--- config.mk ---
export PLATFORM = asap7
export DESIGN_NAME = timer16_ctrl
export DESIGN_NICKNAME = d
export VERILOG_FILES = /design/src/rtl/timer16_pkg.sv /design/src/rtl/timer16_presc.sv /design/src/rtl/timer16_ctrl.sv
export SDC_FILE = /design/constraint.sdc
export NUM_CORES = 1
export LEC_CHECK = 0
export ABC_CLOCK_PERIOD_IN_PS = 760
export BUFFER_PORTS_ARGS = -buffer_cell BUFx4_ASAP7_75t_R
export CAP_MARGIN = 10
export CORE_MARGIN = 1
export CORE_UTILIZATION = 60
export CORNER = BC
export CTS_CLUSTER_DIAMETER = 5
export DETAILED_ROUTE_END_ITERATION = 10
export MAX_ROUTING_LAYER = M5
export PLACE_DENSITY_LB_ADDON = 0.12
export SYNTH_ARGS = -nofsm -noshare
export SYNTH_HDL_FRONTEND = slang
export SYNTH_HIERARCHICAL = 1
export SYNTH_MINIMUM_KEEP_SIZE = 0
export SYNTH_SLANG_ARGS = --single-unit
--- constraint.sdc ---
# times in ps, capacitances in fF
create_clock -name clk -period 760 [get_ports clk]
set_clock_uncertainty 10 [all_clocks]
set_input_delay 38 -clock clk [delete_from_list [all_inputs] [get_ports clk]]
set_output_delay 38 -clock clk [all_outputs]
set_load 3 [all_outputs]
--- src/rtl/timer16_pkg.sv ---
// Shared types and default widths for the 16-bit interval timer.
// Imported by timer16_presc and timer16_ctrl.
package timer16_pkg;

    localparam int TIMER_WIDTH   = 16;
    localparam int TIMER_PRESC_W = 8;

    typedef enum logic [1:0] {
        OP_RESUME = 2'b00,
        OP_START  = 2'b01,
        OP_STOP   = 2'b10,
        OP_CLEAR  = 2'b11
    } op_e;

    typedef enum logic [2:0] {
        S_IDLE,
        S_LOAD,
        S_RUN,
        S_HALT,
        S_DONE
    } state_e;

endpackage

--- src/rtl/timer16_presc.sv ---
// Prescaler: counts enabled cycles and raises tick every (presc+1) of them.
// Ports: clk, reset (sync, high), enable, clear, presc (P), tick (comb).
module timer16_presc
    import timer16_pkg::*;
#(
    parameter int PRESC_W = TIMER_PRESC_W
) (
    input  logic               clk,
    input  logic               reset,
    input  logic               enable,
    input  logic               clear,
    input  logic [PRESC_W-1:0] presc,
    output logic               tick
);

    logic [PRESC_W-1:0] presc_cnt;

    // Disabled cycles freeze presc_cnt, so a halted timer keeps its phase.
    assign tick = enable && (presc_cnt == presc);

    always_ff @(posedge clk) begin
        if (reset || clear) begin
            presc_cnt <= '0;
        end else if (tick) begin
            presc_cnt <= '0;
        end else if (enable) begin
            presc_cnt <= presc_cnt + 1'b1;
        end
    end

endmodule

--- src/rtl/timer16_ctrl.sv ---
// Command-driven interval timer: FSM plus up-counter around timer16_presc.
// Ports: clk, reset, cmd_valid/ready/op/period/presc/periodic in;
//        count, busy, done, expire, cmd_err out (all registered).
module timer16_ctrl
    import timer16_pkg::*;
#(
    parameter int WIDTH   = TIMER_WIDTH,
    parameter int PRESC_W = TIMER_PRESC_W
) (
    input  logic               clk,
    input  logic               reset,
    input  logic               cmd_valid,
    output logic               cmd_ready,
    input  logic [1:0]         cmd_op,
    input  logic [WIDTH-1:0]   cmd_period,
    input  logic [PRESC_W-1:0] cmd_presc,
    input  logic               cmd_periodic,
    output logic [WIDTH-1:0]   count,
    output logic               busy,
    output logic               done,
    output logic               expire,
    output logic               cmd_err
);

    state_e             state;
    state_e             state_n;
    logic [WIDTH-1:0]   period_q;
    logic [PRESC_W-1:0] presc_q;
    logic               periodic_q;

    op_e  op;
    logic acc;
    logic do_start;
    logic do_clear;
    logic do_stop;
    logic do_resume;
    logic bad_cmd;
    logic tick;
    logic terminal;

    assign op  = op_e'(cmd_op);
    assign acc = cmd_valid && cmd_ready;

    always_comb begin
        do_start  = 1'b0;
        do_clear  = 1'b0;
        do_stop   = 1'b0;
        do_resume = 1'b0;
        bad_cmd   = 1'b0;
        if (acc) begin
            unique case (op)
                OP_START:  do_start = 1'b1;
                OP_CLEAR:  do_clear = 1'b1;
                OP_STOP: begin
                    do_stop = (state == S_RUN);
                    bad_cmd = (state != S_RUN);
                end
                OP_RESUME: begin
                    do_resume = (state == S_HALT);
                    bad_cmd   = (state != S_HALT);
                end
            endcase
        end
    end

    // A STOP accepted in RUN swallows that cycle's tick, terminal or not.
    timer16_presc #(
        .PRESC_W (PRESC_W)
    ) u_presc (
        .clk    (clk),
        .reset  (reset),
        .enable ((state == S_RUN) && !do_stop),
        .clear  (do_start || do_clear),
        .presc  (presc_q),
        .tick   (tick)
    );

    assign terminal = tick && (count == period_q);

    always_comb begin
        state_n = state;
        unique case (1'b1)
            do_start:  state_n = S_LOAD;
            do_clear:  state_n = S_IDLE;
            do_stop:   state_n = S_HALT;
            do_resume: state_n = S_RUN;
            default: begin
                if (state == S_LOAD) begin
                    state_n = S_RUN;
                end else if (terminal && !periodic_q) begin
                    state_n = S_DONE;
                end
            end
        endcase
    end

    always_ff @(posedge clk) begin
        if (reset) begin
            state      <= S_IDLE;
            count      <= '0;
            period_q   <= '0;
            presc_q    <= '0;
            periodic_q <= 1'b0;
            cmd_ready  <= 1'b1;
            busy       <= 1'b0;
            done       <= 1'b0;
            expire     <= 1'b0;
            cmd_err    <= 1'b0;
        end else begin
            state     <= state_n;
            cmd_ready <= (state_n != S_LOAD);
            busy      <= (state_n == S_LOAD) || (state_n == S_RUN);
            done      <= (state_n == S_DONE);
            expire    <= 1'b0;
            cmd_err   <= bad_cmd;
            if (do_start) begin
                period_q   <= cmd_period;
                presc_q    <= cmd_presc;
                periodic_q <= cmd_periodic;
                count      <= '0;
            end else if (do_clear) begin
                count <= '0;
            end else if (terminal) begin
                expire <= 1'b1;
                // One-shot parks at N; periodic wraps to 0.
                if (periodic_q) begin
                    count <= '0;
                end
            end else if (tick) begin
                count <= count + 1'b1;
            end
        end
    end

endmodule

## Word level (Yosys, flattened, before mapping)

Index checks and enable logic that the tools add are counted.
W data, S select, Z words.

| cells by class | value |
|---|---|
| add/subtract/negate cells | 2 |
| eq/ne operators | 15 |
| muxes and demuxes | 16 |
| bitwise logic cells | 1 |
| reductions and logical operators | 16 |

Operators by type and width:

| operator | count |
|---|---|
| $mux W16 | 3 |
| $add A16 B1 Y16 const B | 1 |
| $eq A16 B16 Y1 | 1 |
| $pmux W3 S4 | 1 |
| $eq A3 B2 Y1 const B | 3 |
| $mux W1 | 9 |
| $add A8 B1 Y8 const B | 1 |
| $eq A8 B8 Y1 | 1 |
| $eq A3 B1 Y1 const B | 2 |
| $mux W3 | 2 |
| $ne A3 B2 Y1 const B | 2 |
| $logic_and A1 B1 Y1 | 5 |
| $eq A2 B2 Y1 const B | 2 |
| $reduce_or A2 Y1 | 2 |
| $eq A3 B3 Y1 const B | 1 |
| $logic_or A1 B1 Y1 | 3 |
| $ne A3 B1 Y1 const B | 1 |
| $reduce_or A3 Y1 | 1 |
| $eq A2 B1 Y1 const B | 1 |
| $logic_not A1 Y1 | 2 |
| $logic_not A2 Y1 | 1 |
| $ne A2 B2 Y1 const B | 1 |
| $pmux W1 S2 | 1 |
| $reduce_and A2 Y1 | 1 |
| 2 further kinds | 2 |

| word-level totals | value |
|---|---|
| bits in registers | 57 |
| word-level logic and storage cells | 61 |

## Depth between registers and ports, before layout

Gate-level depths: netlist (run 1).

| depth | value |
|---|---|
| depth after elaboration | 13 |
| gate-level depth with buffers | 13 |
| gate-level depth less buffers | 12 |

## Modules after synthesis

The synthesis (run 1) kept the hierarchy.

By module, submodules not included:

| module | times used | cells each | area an instance (µm²) | seq. area each (µm²) |
|---|---|---|---|---|
| timer16_ctrl | 1 | 288 | 36.640 | 14.288 |
| timer16_presc | 1 | 48 | 6.984 | 2.333 |

## Worst setup path after synthesis (run 1)

OpenSTA, ideal clock, no wires.

| path | value |
|---|---|
| kind | input port to flip-flop |
| start point | in cmd_op[1] |
| end point | reg count[2] |
| library setup time | 15.2 ps |
| data arrival time | 333.8 ps |
| data required time | 734.8 ps |
| setup slack | 401.0 ps |
| cell stages on the path | 12 |
| path buffers | 1 |
| cell sequence | INVx1 > OR4x1 > AND4x1 > INVx1 > OR5x1 > NOR3x1 > INVx1 > AO211x2 > OR5x1 > OAI21x1 > BUFx3 > OA211x2 |

| on the way | value |
|---|---|
| longest elaborated chain between the ends | 9 |
| elaborated cells on any way between the ends | 18 |
| those cells by class | eq/ne: 4; mux: 7; reduce/logical: 7 |

RTL lines:

| what | line | RTL |
|---|---|---|
| from (decl) | timer16_ctrl.sv:14 | `input logic [1:0] cmd_op,` |
| $eq A2 B2 Y1 * | timer16_ctrl.sv:51 | `unique case (op)` |
| $mux W1 * | timer16_ctrl.sv:51 |  |
| $mux W1 * | timer16_ctrl.sv:50 | `if (acc) begin` |
| $logic_not A1 Y1 * | timer16_ctrl.sv:72 | `.enable ((state == S_RUN) && !do_stop),` |
| $logic_and A1 B1 Y1 * | timer16_ctrl.sv:72 |  |
| $logic_and A1 B1 Y1 * | timer16_presc.sv:19 | `assign tick = enable && (presc_cnt == presc);` |
| net tick | timer16_ctrl.sv:38 | `logic tick;` |
| $logic_and A1 B1 Y1 | timer16_ctrl.sv:78 | `assign terminal = tick && (count == period_q);` |
| $ne A2 B2 Y1 (no source line) / $reduce_bool A2 Y1 (equally long branches) | n/a |  |
| $reduce_and A2 Y1 (no source line) | n/a |  |
| to (signal assigned) | timer16_ctrl.sv:130 | `count <= count + 1'b1;` |
| to (decl) | timer16_ctrl.sv:18 | `output logic [WIDTH-1:0] count,` |

The timed path passes the listed nets; every way through them passes the cells marked *.
A chain may end at the register's enable or synchronous reset.

## Final worst setup path (run 1)

| path | value |
|---|---|
| start point | in cmd_op[1] |
| end point | reg count[0] |

Same word-level chain as after synthesis.

==> results.sh, run 1 <==
export IMPL_slew_viol_final=0
export IMPL_dieArea_sq_um=110.8
export IMPL_clockBufferDepth=2
export IMPL_ant_nets=0
export IMPL_cts_buffers=9
export IMPL_path_cells="BUFx4 > INVx1 > OR4x1 > AND4x1 > INVx1 > OR5x1 > NOR3x1 > INVx1 > AO211x2 > OR5x1 > OAI21x1 > AND2x2 > OA21x2"
export IMPL_avgRoutedWirePerCell_um=1.786
export IMPL_start_kind="primary input"
export IMPL_place_congestion=0.6158
export IMPL_post_route_period_util=0.5133
export IMPL_htreeDepth=3
export IMPL_rows=31
export IMPL_yosysSeqAreaShare=0.3810
export IMPL_insertion_delay_ps=44
export IMPL_placed_cell_area_sq_um=49.03
export IMPL_grt_first_pass_wirelength_um=1312
export IMPL_io_buffers=50
export IMPL_fin_crit_ps=390.1
export IMPL_setup_tns_ps=0
export IMPL_cts_tree="done"
export IMPL_synthesis_area_sq_um=43.62
export IMPL_synth_cells=336
export IMPL_layout_common_cells="57 x DFFHQNx1, 50 x BUFx4, 45 x INVx1"
export IMPL_boundaryPins=51
export IMPL_die_h_um=10.53
export IMPL_cp_num_buf_inv=4
export IMPL_synth_warnings=33
export IMPL_track_usage=0.1199
export IMPL_rsz0062_at_grt="no"
export IMPL_p_per_area_mw_per_mm2=4662
export IMPL_first_pass_iters=4
export IMPL_multiInputGateArea_sq_um=23.53
export IMPL_hpwl_um=591.8
export IMPL_final_cells=448
export IMPL_slowest_stage="OAI21x1"
export IMPL_area_delta_synth_final_pct=16.08
export IMPL_worst_pin_slew_ps=229.0
export IMPL_ir_drop_v=0.001186
export IMPL_cts_resized=0
export IMPL_setup_viol=0
export IMPL_cts_setup_buffers=0
export IMPL_gr_total_overflow=0
export IMPL_path_clk_slew_ps=22
export IMPL_slew_headroom=0.2844
export IMPL_nets=411
export IMPL_post_route_drc_count=0
export IMPL_n_fill_cell=398
export IMPL_avgSynthCellArea_sq_um=0.1298
export IMPL_worst_path_max_fanout=19
export IMPL_cp_arrival_ps=415
export IMPL_cts_root_buf="BUFx2"
export IMPL_via_count=3075
export IMPL_num_antenna_cells=0
export IMPL_endpoint_kind="register"
export IMPL_die_w_um=10.53
export IMPL_crit_family="simple AND/OR/NAND/NOR gates"
export IMPL_ys_types=31
export IMPL_design_core_area_sq_um=70.96
export IMPL_drive_gt1_frac=0.3886
export IMPL_p_leak_nw=33.00
export IMPL_synth_nets=366
export IMPL_maxCapViolCount=0
export IMPL_status="complete, no violations"
export IMPL_crit_type="in2reg"
export IMPL_worst_hold_path_type="in2reg"
export IMPL_critPathRequiredTime_ps=785
export IMPL_vias_per_cell=6.864
export IMPL_grt_max_degree=40
export IMPL_place_inst=431
export IMPL_clock_sinks=57
export IMPL_ys_seq_elements=57
export IMPL_finalWirelength_um=800
export IMPL_hold_viol_final=0
export IMPL_ff_latch_area_sq_um=16.62
export IMPL_final_common_cell="DFFHQNx1"
export IMPL_path_common_cell="INVx1"
export IMPL_initial_core_util=0.6147
export IMPL_grt_pass1_vias=2917
export IMPL_max_freq_mhz=2564
export IMPL_drtIter0Drc=74
export IMPL_stdcell_area_sq_um=50.64
export IMPL_critical_path_max_stage_delay_ps=62
-- metrics by stage --
stage | hold slack (ps) | power [W] | setup WS, ps | util
after global placement | 39.06 | 0.0001562 | 330.1 | 0.6910
after floorplan | 24.01 | 0.0001484 | 401.0 | -
after CTS | 4.387 | 0.0002360 | 375.6 | 0.7136
after detailed placement | 40.01 | 0.0001564 | 325.9 | 0.6910
after global routing | 3.254 | 0.0002409 | 359.6 | 0.7136
final | 5.051 | 0.0002361 | 369.9 | 0.7136
-- routing by layer --
| metal | GRT usage | routed length, um |
|---|---|---|
| M2 | 0.2072 | 323 |
| M3 | 0.1817 | 386 |
| M5 | 0.03748 | 30 |
| M4 | 0.02278 | 59 |
| M7 | - | 0 |
| M6 | - | 0 |
-- synth_stat cells --
cell type  number  area share
BUFx6f          3       0.010
AO211x2         1      0.0053
XNOR2x2        15       0.055
NAND2x1        29       0.058
XNOR2x1         1      0.0040
BUFx2          11       0.018
AND2x2         10       0.020
AND3x1         12       0.024
AOI21x1         1      0.0027
OA211x2        33       0.088
OAI22x1         1      0.0033
OA21x2          4      0.0094
AO33x2          1      0.0033
NOR2x1          7       0.014
OR4x1           8       0.019
BUFx3           3      0.0060
OR3x2           1      0.0023
NOR3x1          3       0.011
AND5x1          1      0.0027
AO21x1         23       0.046
DFFHQNx1       57        0.38
AO22x1          2      0.0060
OR3x1          22       0.044
OR5x1           8       0.021
AND3x2          4      0.0094
OR2x2           3      0.0060
OA31x2          1      0.0050
XOR2x2         10       0.037
OAI21x1        14       0.037
INVx1          45       0.045
AND4x1          2      0.0047
-- kinds of logic after synthesis --
| logic type | Yosys count | synth area share |
|---|---|---|
| AND/OR/NAND/NOR | 110 | 0.2366 |
| AO/OA/AOI/OAI | 81 | 0.2069 |
| buffers and inverters | 62 | 0.07955 |
| flip-flops | 57 | 0.3810 |
| XOR/XNOR | 26 | 0.09592 |
-- state kept, by name, indices dropped and copies added (netlist names) --
register / count
cmd_ready: 1
expire: 1
presc_q: 8
u_presc/presc_cnt: 8
period_q: 16
count: 16
busy: 1
cmd_err: 1
done: 1
periodic_q: 1
state: 3
-- path summary, 6_finish.rpt --
| kind | startpoint | endpoint | slack (ps) | depth (start not counted) |
|---|---|---|---|---|
| setup / recovery | cmd_op[1] | count[0]$_SDFFE_PP0P_ | 370 | 13 |
| hold / removal | cmd_op[1] | cmd_ready$_SDFF_PP1_ | 5 | 2 |
| setup reg to reg | cmd_ready$_SDFF_PP1_ | count[0]$_SDFFE_PP0P_ | 386 | 11 |
| hold reg to reg | u_presc/presc_cnt[2]$_SDFFE_PP0P_ | u_presc/presc_cnt[2]$_SDFFE_PP0P_ | 41 | 2 |
-- repair_timing --
item	CTS	global route
hold endpoints to repair	1	0
hold buffers	1	0
setup endpoints to repair	0	0
-- where the power goes --
group	internal (W)	switching (W)	total, W
registers	0.000117	0.00000238	0.000119
clock network	0.0000420	0.0000417	0.0000838
logic	0.0000183	0.0000149	0.0000333
-- cell type report --
class | count | share of cell area
Clock buffer | 15 | 0.02879
Clock inverter | 1 | 0.001440
Inverter | 45 | 0.03887
Multi-Input combinational cell | 217 | 0.4647
Sequential cell | 57 | 0.3282
Tap cell | 62 | 0.03570
Timing Repair Buffer | 51 | 0.1022
No activity file was read; power rests on OpenSTA's default activity.
==> run 2, diff against run 1 <==
ABC_CLOCK_PERIOD_IN_PS = 330   (was 760)
CORE_UTILIZATION = 52   (was 60)
clock period = 330 ps   (was 760 ps; I/O delays follow)
==> results.sh, run 2 (synthesis results as in run 1) <==
export IMPL_ff2ff_setup_slack_ps=8
export IMPL_critical_path_max_stage_delay_ps=45
export IMPL_clockBufferDepth=2
export IMPL_max_freq_mhz=3109
export IMPL_critPathRequiredTime_ps=368
export IMPL_cts_tree="done"
export IMPL_gr_total_overflow=0
export IMPL_hpwl_um=597.6
export IMPL_hold_viol_final=0
export IMPL_maxCapViolCount=0
export IMPL_internal_power_w=0.0004507
export IMPL_endpoint="busy$_SDFF_PP0_"
export IMPL_slew_headroom=0.5404
export IMPL_setup_viol=0
export IMPL_grt_pass1_vias=3223
export IMPL_cts_buffers=9
export IMPL_finalWirelength_um=842
export IMPL_power_frac_seq=0.453
export IMPL_worst_path_max_fanout=7
export IMPL_avgRoutedWirePerCell_um=1.635
export IMPL_num_antenna_cells=0
export IMPL_htreeDepth=3
export IMPL_grt_max_degree=31
export IMPL_io_buffers=50
export IMPL_p_sw_w=0.0001540
export IMPL_endpoint_kind="register"
export IMPL_drtIter0Drc=124
export IMPL_status="complete, no violations"
export IMPL_vias_per_cell=6.342
export IMPL_rsz0062_at_grt="no"
export IMPL_worstReg2RegEnd="busy$_SDFF_PP0_"
export IMPL_p_per_area_mw_per_mm2=10800
export IMPL_boundaryPins=51
export IMPL_insertion_delay_ps=47
export IMPL_die_h_um=11.16
export IMPL_n_fill_cell=437
export IMPL_dieArea_sq_um=124.5
export IMPL_cp_arrival_ps=359
export IMPL_drive_gt1_frac=0.4766
export IMPL_post_route_drc_count=0
export IMPL_swShare=0.2546
export IMPL_rr_worst_depth=11
export IMPL_share_comb_of_total_power=0.153
export IMPL_grt_first_pass_wirelength_um=1409
export IMPL_first_pass_iters=3
export IMPL_place_congestion=0.6346
export IMPL_worst_pin_slew_ps=147.1
export IMPL_track_usage=0.1144
export IMPL_worst_hold_path_type="in2reg"
export IMPL_design_core_area_sq_um=81.31
export IMPL_ir_drop_v=0.005363
export IMPL_startpoint="cmd_ready$_SDFF_PP1_"
export IMPL_top_regs="count (16), period_q (16)"
export IMPL_path_clk_slew_ps=25
export IMPL_clock_sinks=57
export IMPL_slowest_stage="DFFHQNx1"
export IMPL_path_cells="OR4x1 > AND4x1 > INVx2 > OR5x1 > NOR3x1 > INVx1 > AO211x2 > OR5x1 > OR4x1 > AO21x1 > AO33x2"
export IMPL_ant_nets=0
export IMPL_utilization=0.6884
export IMPL_cts_resized=0
export IMPL_layout_common_cells="65 x BUFx2, 57 x DFFHQNx1, 50 x BUFx4"
export IMPL_r2r_start="cmd_ready$_SDFF_PP1_"
export IMPL_area_delta_synth_final_pct=28.31
export IMPL_final_common_cell="BUFx2"
export IMPL_clkPwrFrac=0.394
export IMPL_crit_type="reg2reg"
export IMPL_p_total_w=0.0006047
export IMPL_cts_root_buf="BUFx2"
export IMPL_start_kind="register"
export IMPL_p_leak_nw=37.08
export IMPL_die_w_um=11.16
export IMPL_slew_viol_final=0
export IMPL_via_count=3266
export IMPL_nets=474
export IMPL_rows=33
export IMPL_initial_core_util=0.5365
export IMPL_fin_crit_ps=321.7
export IMPL_post_route_period_util=0.9748
[run 2: changes by cell type in the layout (fill, tap and decap cells not counted), sizes merged]
cell,change
INV,+3
BUF,+60
[run 2: worst min path at each step]
stage              start                  end  slack [ps]  depth (start not counted)
2_1_floorplan      reset  state[2]$_SDFF_PP0_           3                          1
5_1_grt        cmd_op[0]   cmd_err$_SDFF_PP0_           4                          4
3_5_place_dp       reset  state[2]$_SDFF_PP0_          25                          2
6_report       cmd_op[0]   cmd_err$_SDFF_PP0_           5                          4
3_3_place_gp       reset  state[2]$_SDFF_PP0_          25                          2
4_1_cts        cmd_op[0]   cmd_err$_SDFF_PP0_           4                          4
[run 2: final cells by class]
cell class / count / area (sq um) / area share
multi-input cells: 217 / 23.53 / 0.4204
clock inverters: 4 / 0.3499 / 0.006252
flip-flops and latches: 57 / 16.62 / 0.2970
inverters: 45 / 1.983 / 0.03543
well taps: 66 / 1.925 / 0.03438
clock buffers: 12 / 1.604 / 0.02865
repair buffers: 114 / 9.958 / 0.1779
[run 2: through the flow]
step | hold WS, ps | area [sq um] | setup TNS [ps] | setup slack (ps) | instances
2_1_floorplan | 2.508 | 43.70 | -8.729 | -1.254 | 336
3_3_place_gp | 25.42 | 50.01 | 0 | 6.752 | 444
3_5_place_dp | 24.69 | 50.01 | 0 | 3.961 | 444
4_1_cts | 3.814 | 55.97 | 0 | 10.68 | 515
5_1_grt | 3.803 | 55.97 | 0 | 0.2937 | 515
6_report | 4.502 | 55.97 | 0 | 8.305 | 515
[run 2: routing by layer]
metal	wire length, um	part of all wire	track usage	vias to the layer above
M1	-	-	-	1374
M2	347	0.41	0.1992	1696
M3	393	0.47	0.1688	157
M4	66	0.078	0.02841	39
M5	34	0.040	0.03324	0
M6	0	0	-	0
M7	0	0	-	-
[run 2: worst max-delay path: cells and delay by family, from the launching register on]
kind	cells	cell delay [ps]
buffers and inverters	2	18
DFF	1	45
AOI/OAI and AO/OA	3	65
and+or+nand+nor	6	183
[run 2: repair_timing]
action	4_1_cts	5_1_grt
setup buffers	0	0
endpoints found under the setup margin	0	0
hold buffers	55	0
endpoints found under the hold margin	28	0
[run 2: power by group through the flow]
stage	sequential, W	clock, W	combinational (W)
6_report	0.000274	0.000238	0.0000927
2_1_floorplan	0.000283	0	0.0000586
3_3_place_gp	0.000284	0	0.0000779
3_5_place_dp	0.000284	0	0.0000782
5_1_grt	0.000274	0.000249	0.0000966
4_1_cts	0.000274	0.000241	0.0000923
==> run 3, diff against run 2 <==
ABC_CLOCK_PERIOD_IN_PS = 320   (was 330)
CORE_UTILIZATION = 50   (was 52)
GPL_TIMING_DRIVEN = 0   (was not set)
clock period = 320 ps   (was 330 ps; I/O delays follow)
==> results.sh, run 3 (synthesis results as in run 1) <==
export IMPL_setup_tns_ps=0
export IMPL_top_regs="count (16), period_q (16)"
export IMPL_io_buffers=50
export IMPL_boundaryPins=51
export IMPL_worst_hold_path_type="in2reg"
export IMPL_rr_worst_depth=11
export IMPL_cts_root_buf="BUFx2"
export IMPL_hpwl_um=639.3
export IMPL_gr_total_overflow=0
export IMPL_hold_path_depth=4
export IMPL_via_count=3455
export IMPL_start_kind="register"
export IMPL_track_usage=0.1147
export IMPL_grt_pass1_vias=3312
export IMPL_fin_crit_ps=313.7
export IMPL_layout_common_cells="75 x BUFx2, 57 x DFFHQNx1, 50 x BUFx4"
export IMPL_worst_pin_slew_ps=49.95
export IMPL_initial_core_util=0.5116
export IMPL_design_core_area_sq_um=85.26
export IMPL_hold_slack_ps=5.513
export IMPL_insertion_delay_ps=44
export IMPL_placed_cell_area_sq_um=50.80
export IMPL_place_congestion=0.5813
export IMPL_pre_cts_ws_ps=-58.96
export IMPL_setup_viol=0
export IMPL_drive_gt1_frac=0.4946
export IMPL_p_per_area_mw_per_mm2=10340
export IMPL_rows=34
export IMPL_die_h_um=11.34
export IMPL_endpoint_kind="register"
export IMPL_stdcell_area_sq_um=57.42
export IMPL_area_delta_synth_final_pct=31.62
export IMPL_grt_first_pass_wirelength_um=1452
export IMPL_die_w_um=11.34
export IMPL_rsz0062_at_grt="yes"
export IMPL_clockBufferDepth=2
export IMPL_layout_setup_ws_ps=6.265
export IMPL_avgRoutedWirePerCell_um=1.662
export IMPL_cp_arrival_ps=350
export IMPL_drtIter0Drc=84
export IMPL_slew_headroom=0.8439
export IMPL_htreeDepth=3
export IMPL_post_route_period_util=0.9804
export IMPL_nets=492
export IMPL_num_antenna_cells=0
export IMPL_ir_drop_v=0.004457
export IMPL_cts_tree="done"
export IMPL_dieArea_sq_um=128.6
export IMPL_ant_nets=0
export IMPL_hold_viol_final=0
export IMPL_first_pass_iters=3
export IMPL_p_leak_nw=39.35
export IMPL_grt_max_degree=11
export IMPL_critPathRequiredTime_ps=356
export IMPL_n_fill_cell=461
export IMPL_worst_path_max_fanout=5
export IMPL_clock_sinks=57
export IMPL_maxCapViolCount=0
export IMPL_finalWirelength_um=886
export IMPL_cts_buffers=9
export IMPL_slew_viol_final=0
export IMPL_final_common_cell="BUFx2"
export IMPL_crit_type="reg2reg"
export IMPL_vias_per_cell=6.482
export IMPL_max_freq_mhz=3187
export IMPL_path_clk_slew_ps=22
export IMPL_status="complete, no violations"
export IMPL_post_route_drc_count=0
==> run 3: cell types whose count changed in the layout (fill, tap and decap cells not counted), sizes merged <==
| cell | before | now |
|---|---|---|
| INV | 49 | 46 |
| BUF | 126 | 145 |
==> run 3: worst paths after layout <==
kind | to | from | slack (ps)
worst max-delay path | busy$_SDFF_PP0_ | cmd_ready$_SDFF_PP1_ | 6
worst min-delay path | cmd_err$_SDFF_PP0_ | cmd_op[0] | 6
worst max register to register | busy$_SDFF_PP0_ | cmd_ready$_SDFF_PP1_ | 6
worst min register to register | u_presc/presc_cnt[4]$_SDFFE_PP0P_ | u_presc/presc_cnt[4]$_SDFFE_PP0P_ | 40
==> run 3: worst max-delay path, stage by stage, from the launching register on <==
cell      delay, ps
DFFHQNx1         44
OR4x1            17
AND4x1           29
INVx2             7
OR5x1            35
NOR3x1           14
INVx1            11
AO211x2          17
OR5x1            41
OR4x1            40
AO21x1           23
AO33x2           27
==> run 3: timing repair <==
| item | in CTS | in global routing |
|---|---|---|
| setup buffers | 7 | 3 |
| cloned | 0 | 0 |
| pin swaps | 7 | 7 |
| endpoints found under the setup margin | 20 | 9 |
| hold buffers | 54 | 1 |
| endpoints found under the hold margin | 28 | 1 |
| resized for setup | 2 | 0 |
==> run 3: power by group <==
| part | leakage [nW] | switching [W] | internal (W) |
|---|---|---|---|
| Combinational | 28.8 | 0.0000412 | 0.0000583 |
| Clock | 1.26 | 0.0000996 | 0.000112 |
| Sequential | 9.32 | 0.00000524 | 0.000277 |
==> run 3: routing by layer <==
metal,global-route usage,wire length [um],vias up
M5,0.03098,28,0
M1,-,-,1408
M7,-,0,-
M6,-,0,0
M4,0.02473,76,34
M3,0.1644,401,204
M2,0.2111,379,1809
==> run 3: cell type report <==
cell class                 instances  area [sq um]  share of cell area
multi-input combinational        217         23.59              0.4109
sequential                        57         16.62              0.2895
timing repair buffer             115         10.05              0.1750
inverter                          45         1.983             0.03454
tap                               68         1.983             0.03454
buffer                            17         1.604             0.02793
clock buffer                      13         1.516             0.02641
clock inverter                     1       0.07290            0.001270
==> run 3: stage by stage <==
step	instances	power [W]	utilization
5_1_grt	533	0.0006061	0.6734
4_1_cts	529	0.0005942	0.6695
3_5_place_dp	454	0.0003746	0.5958
3_3_place_gp	454	0.0003744	0.5958
2_1_floorplan	336	0.0003528	-
6_report	533	0.0005937	0.6734
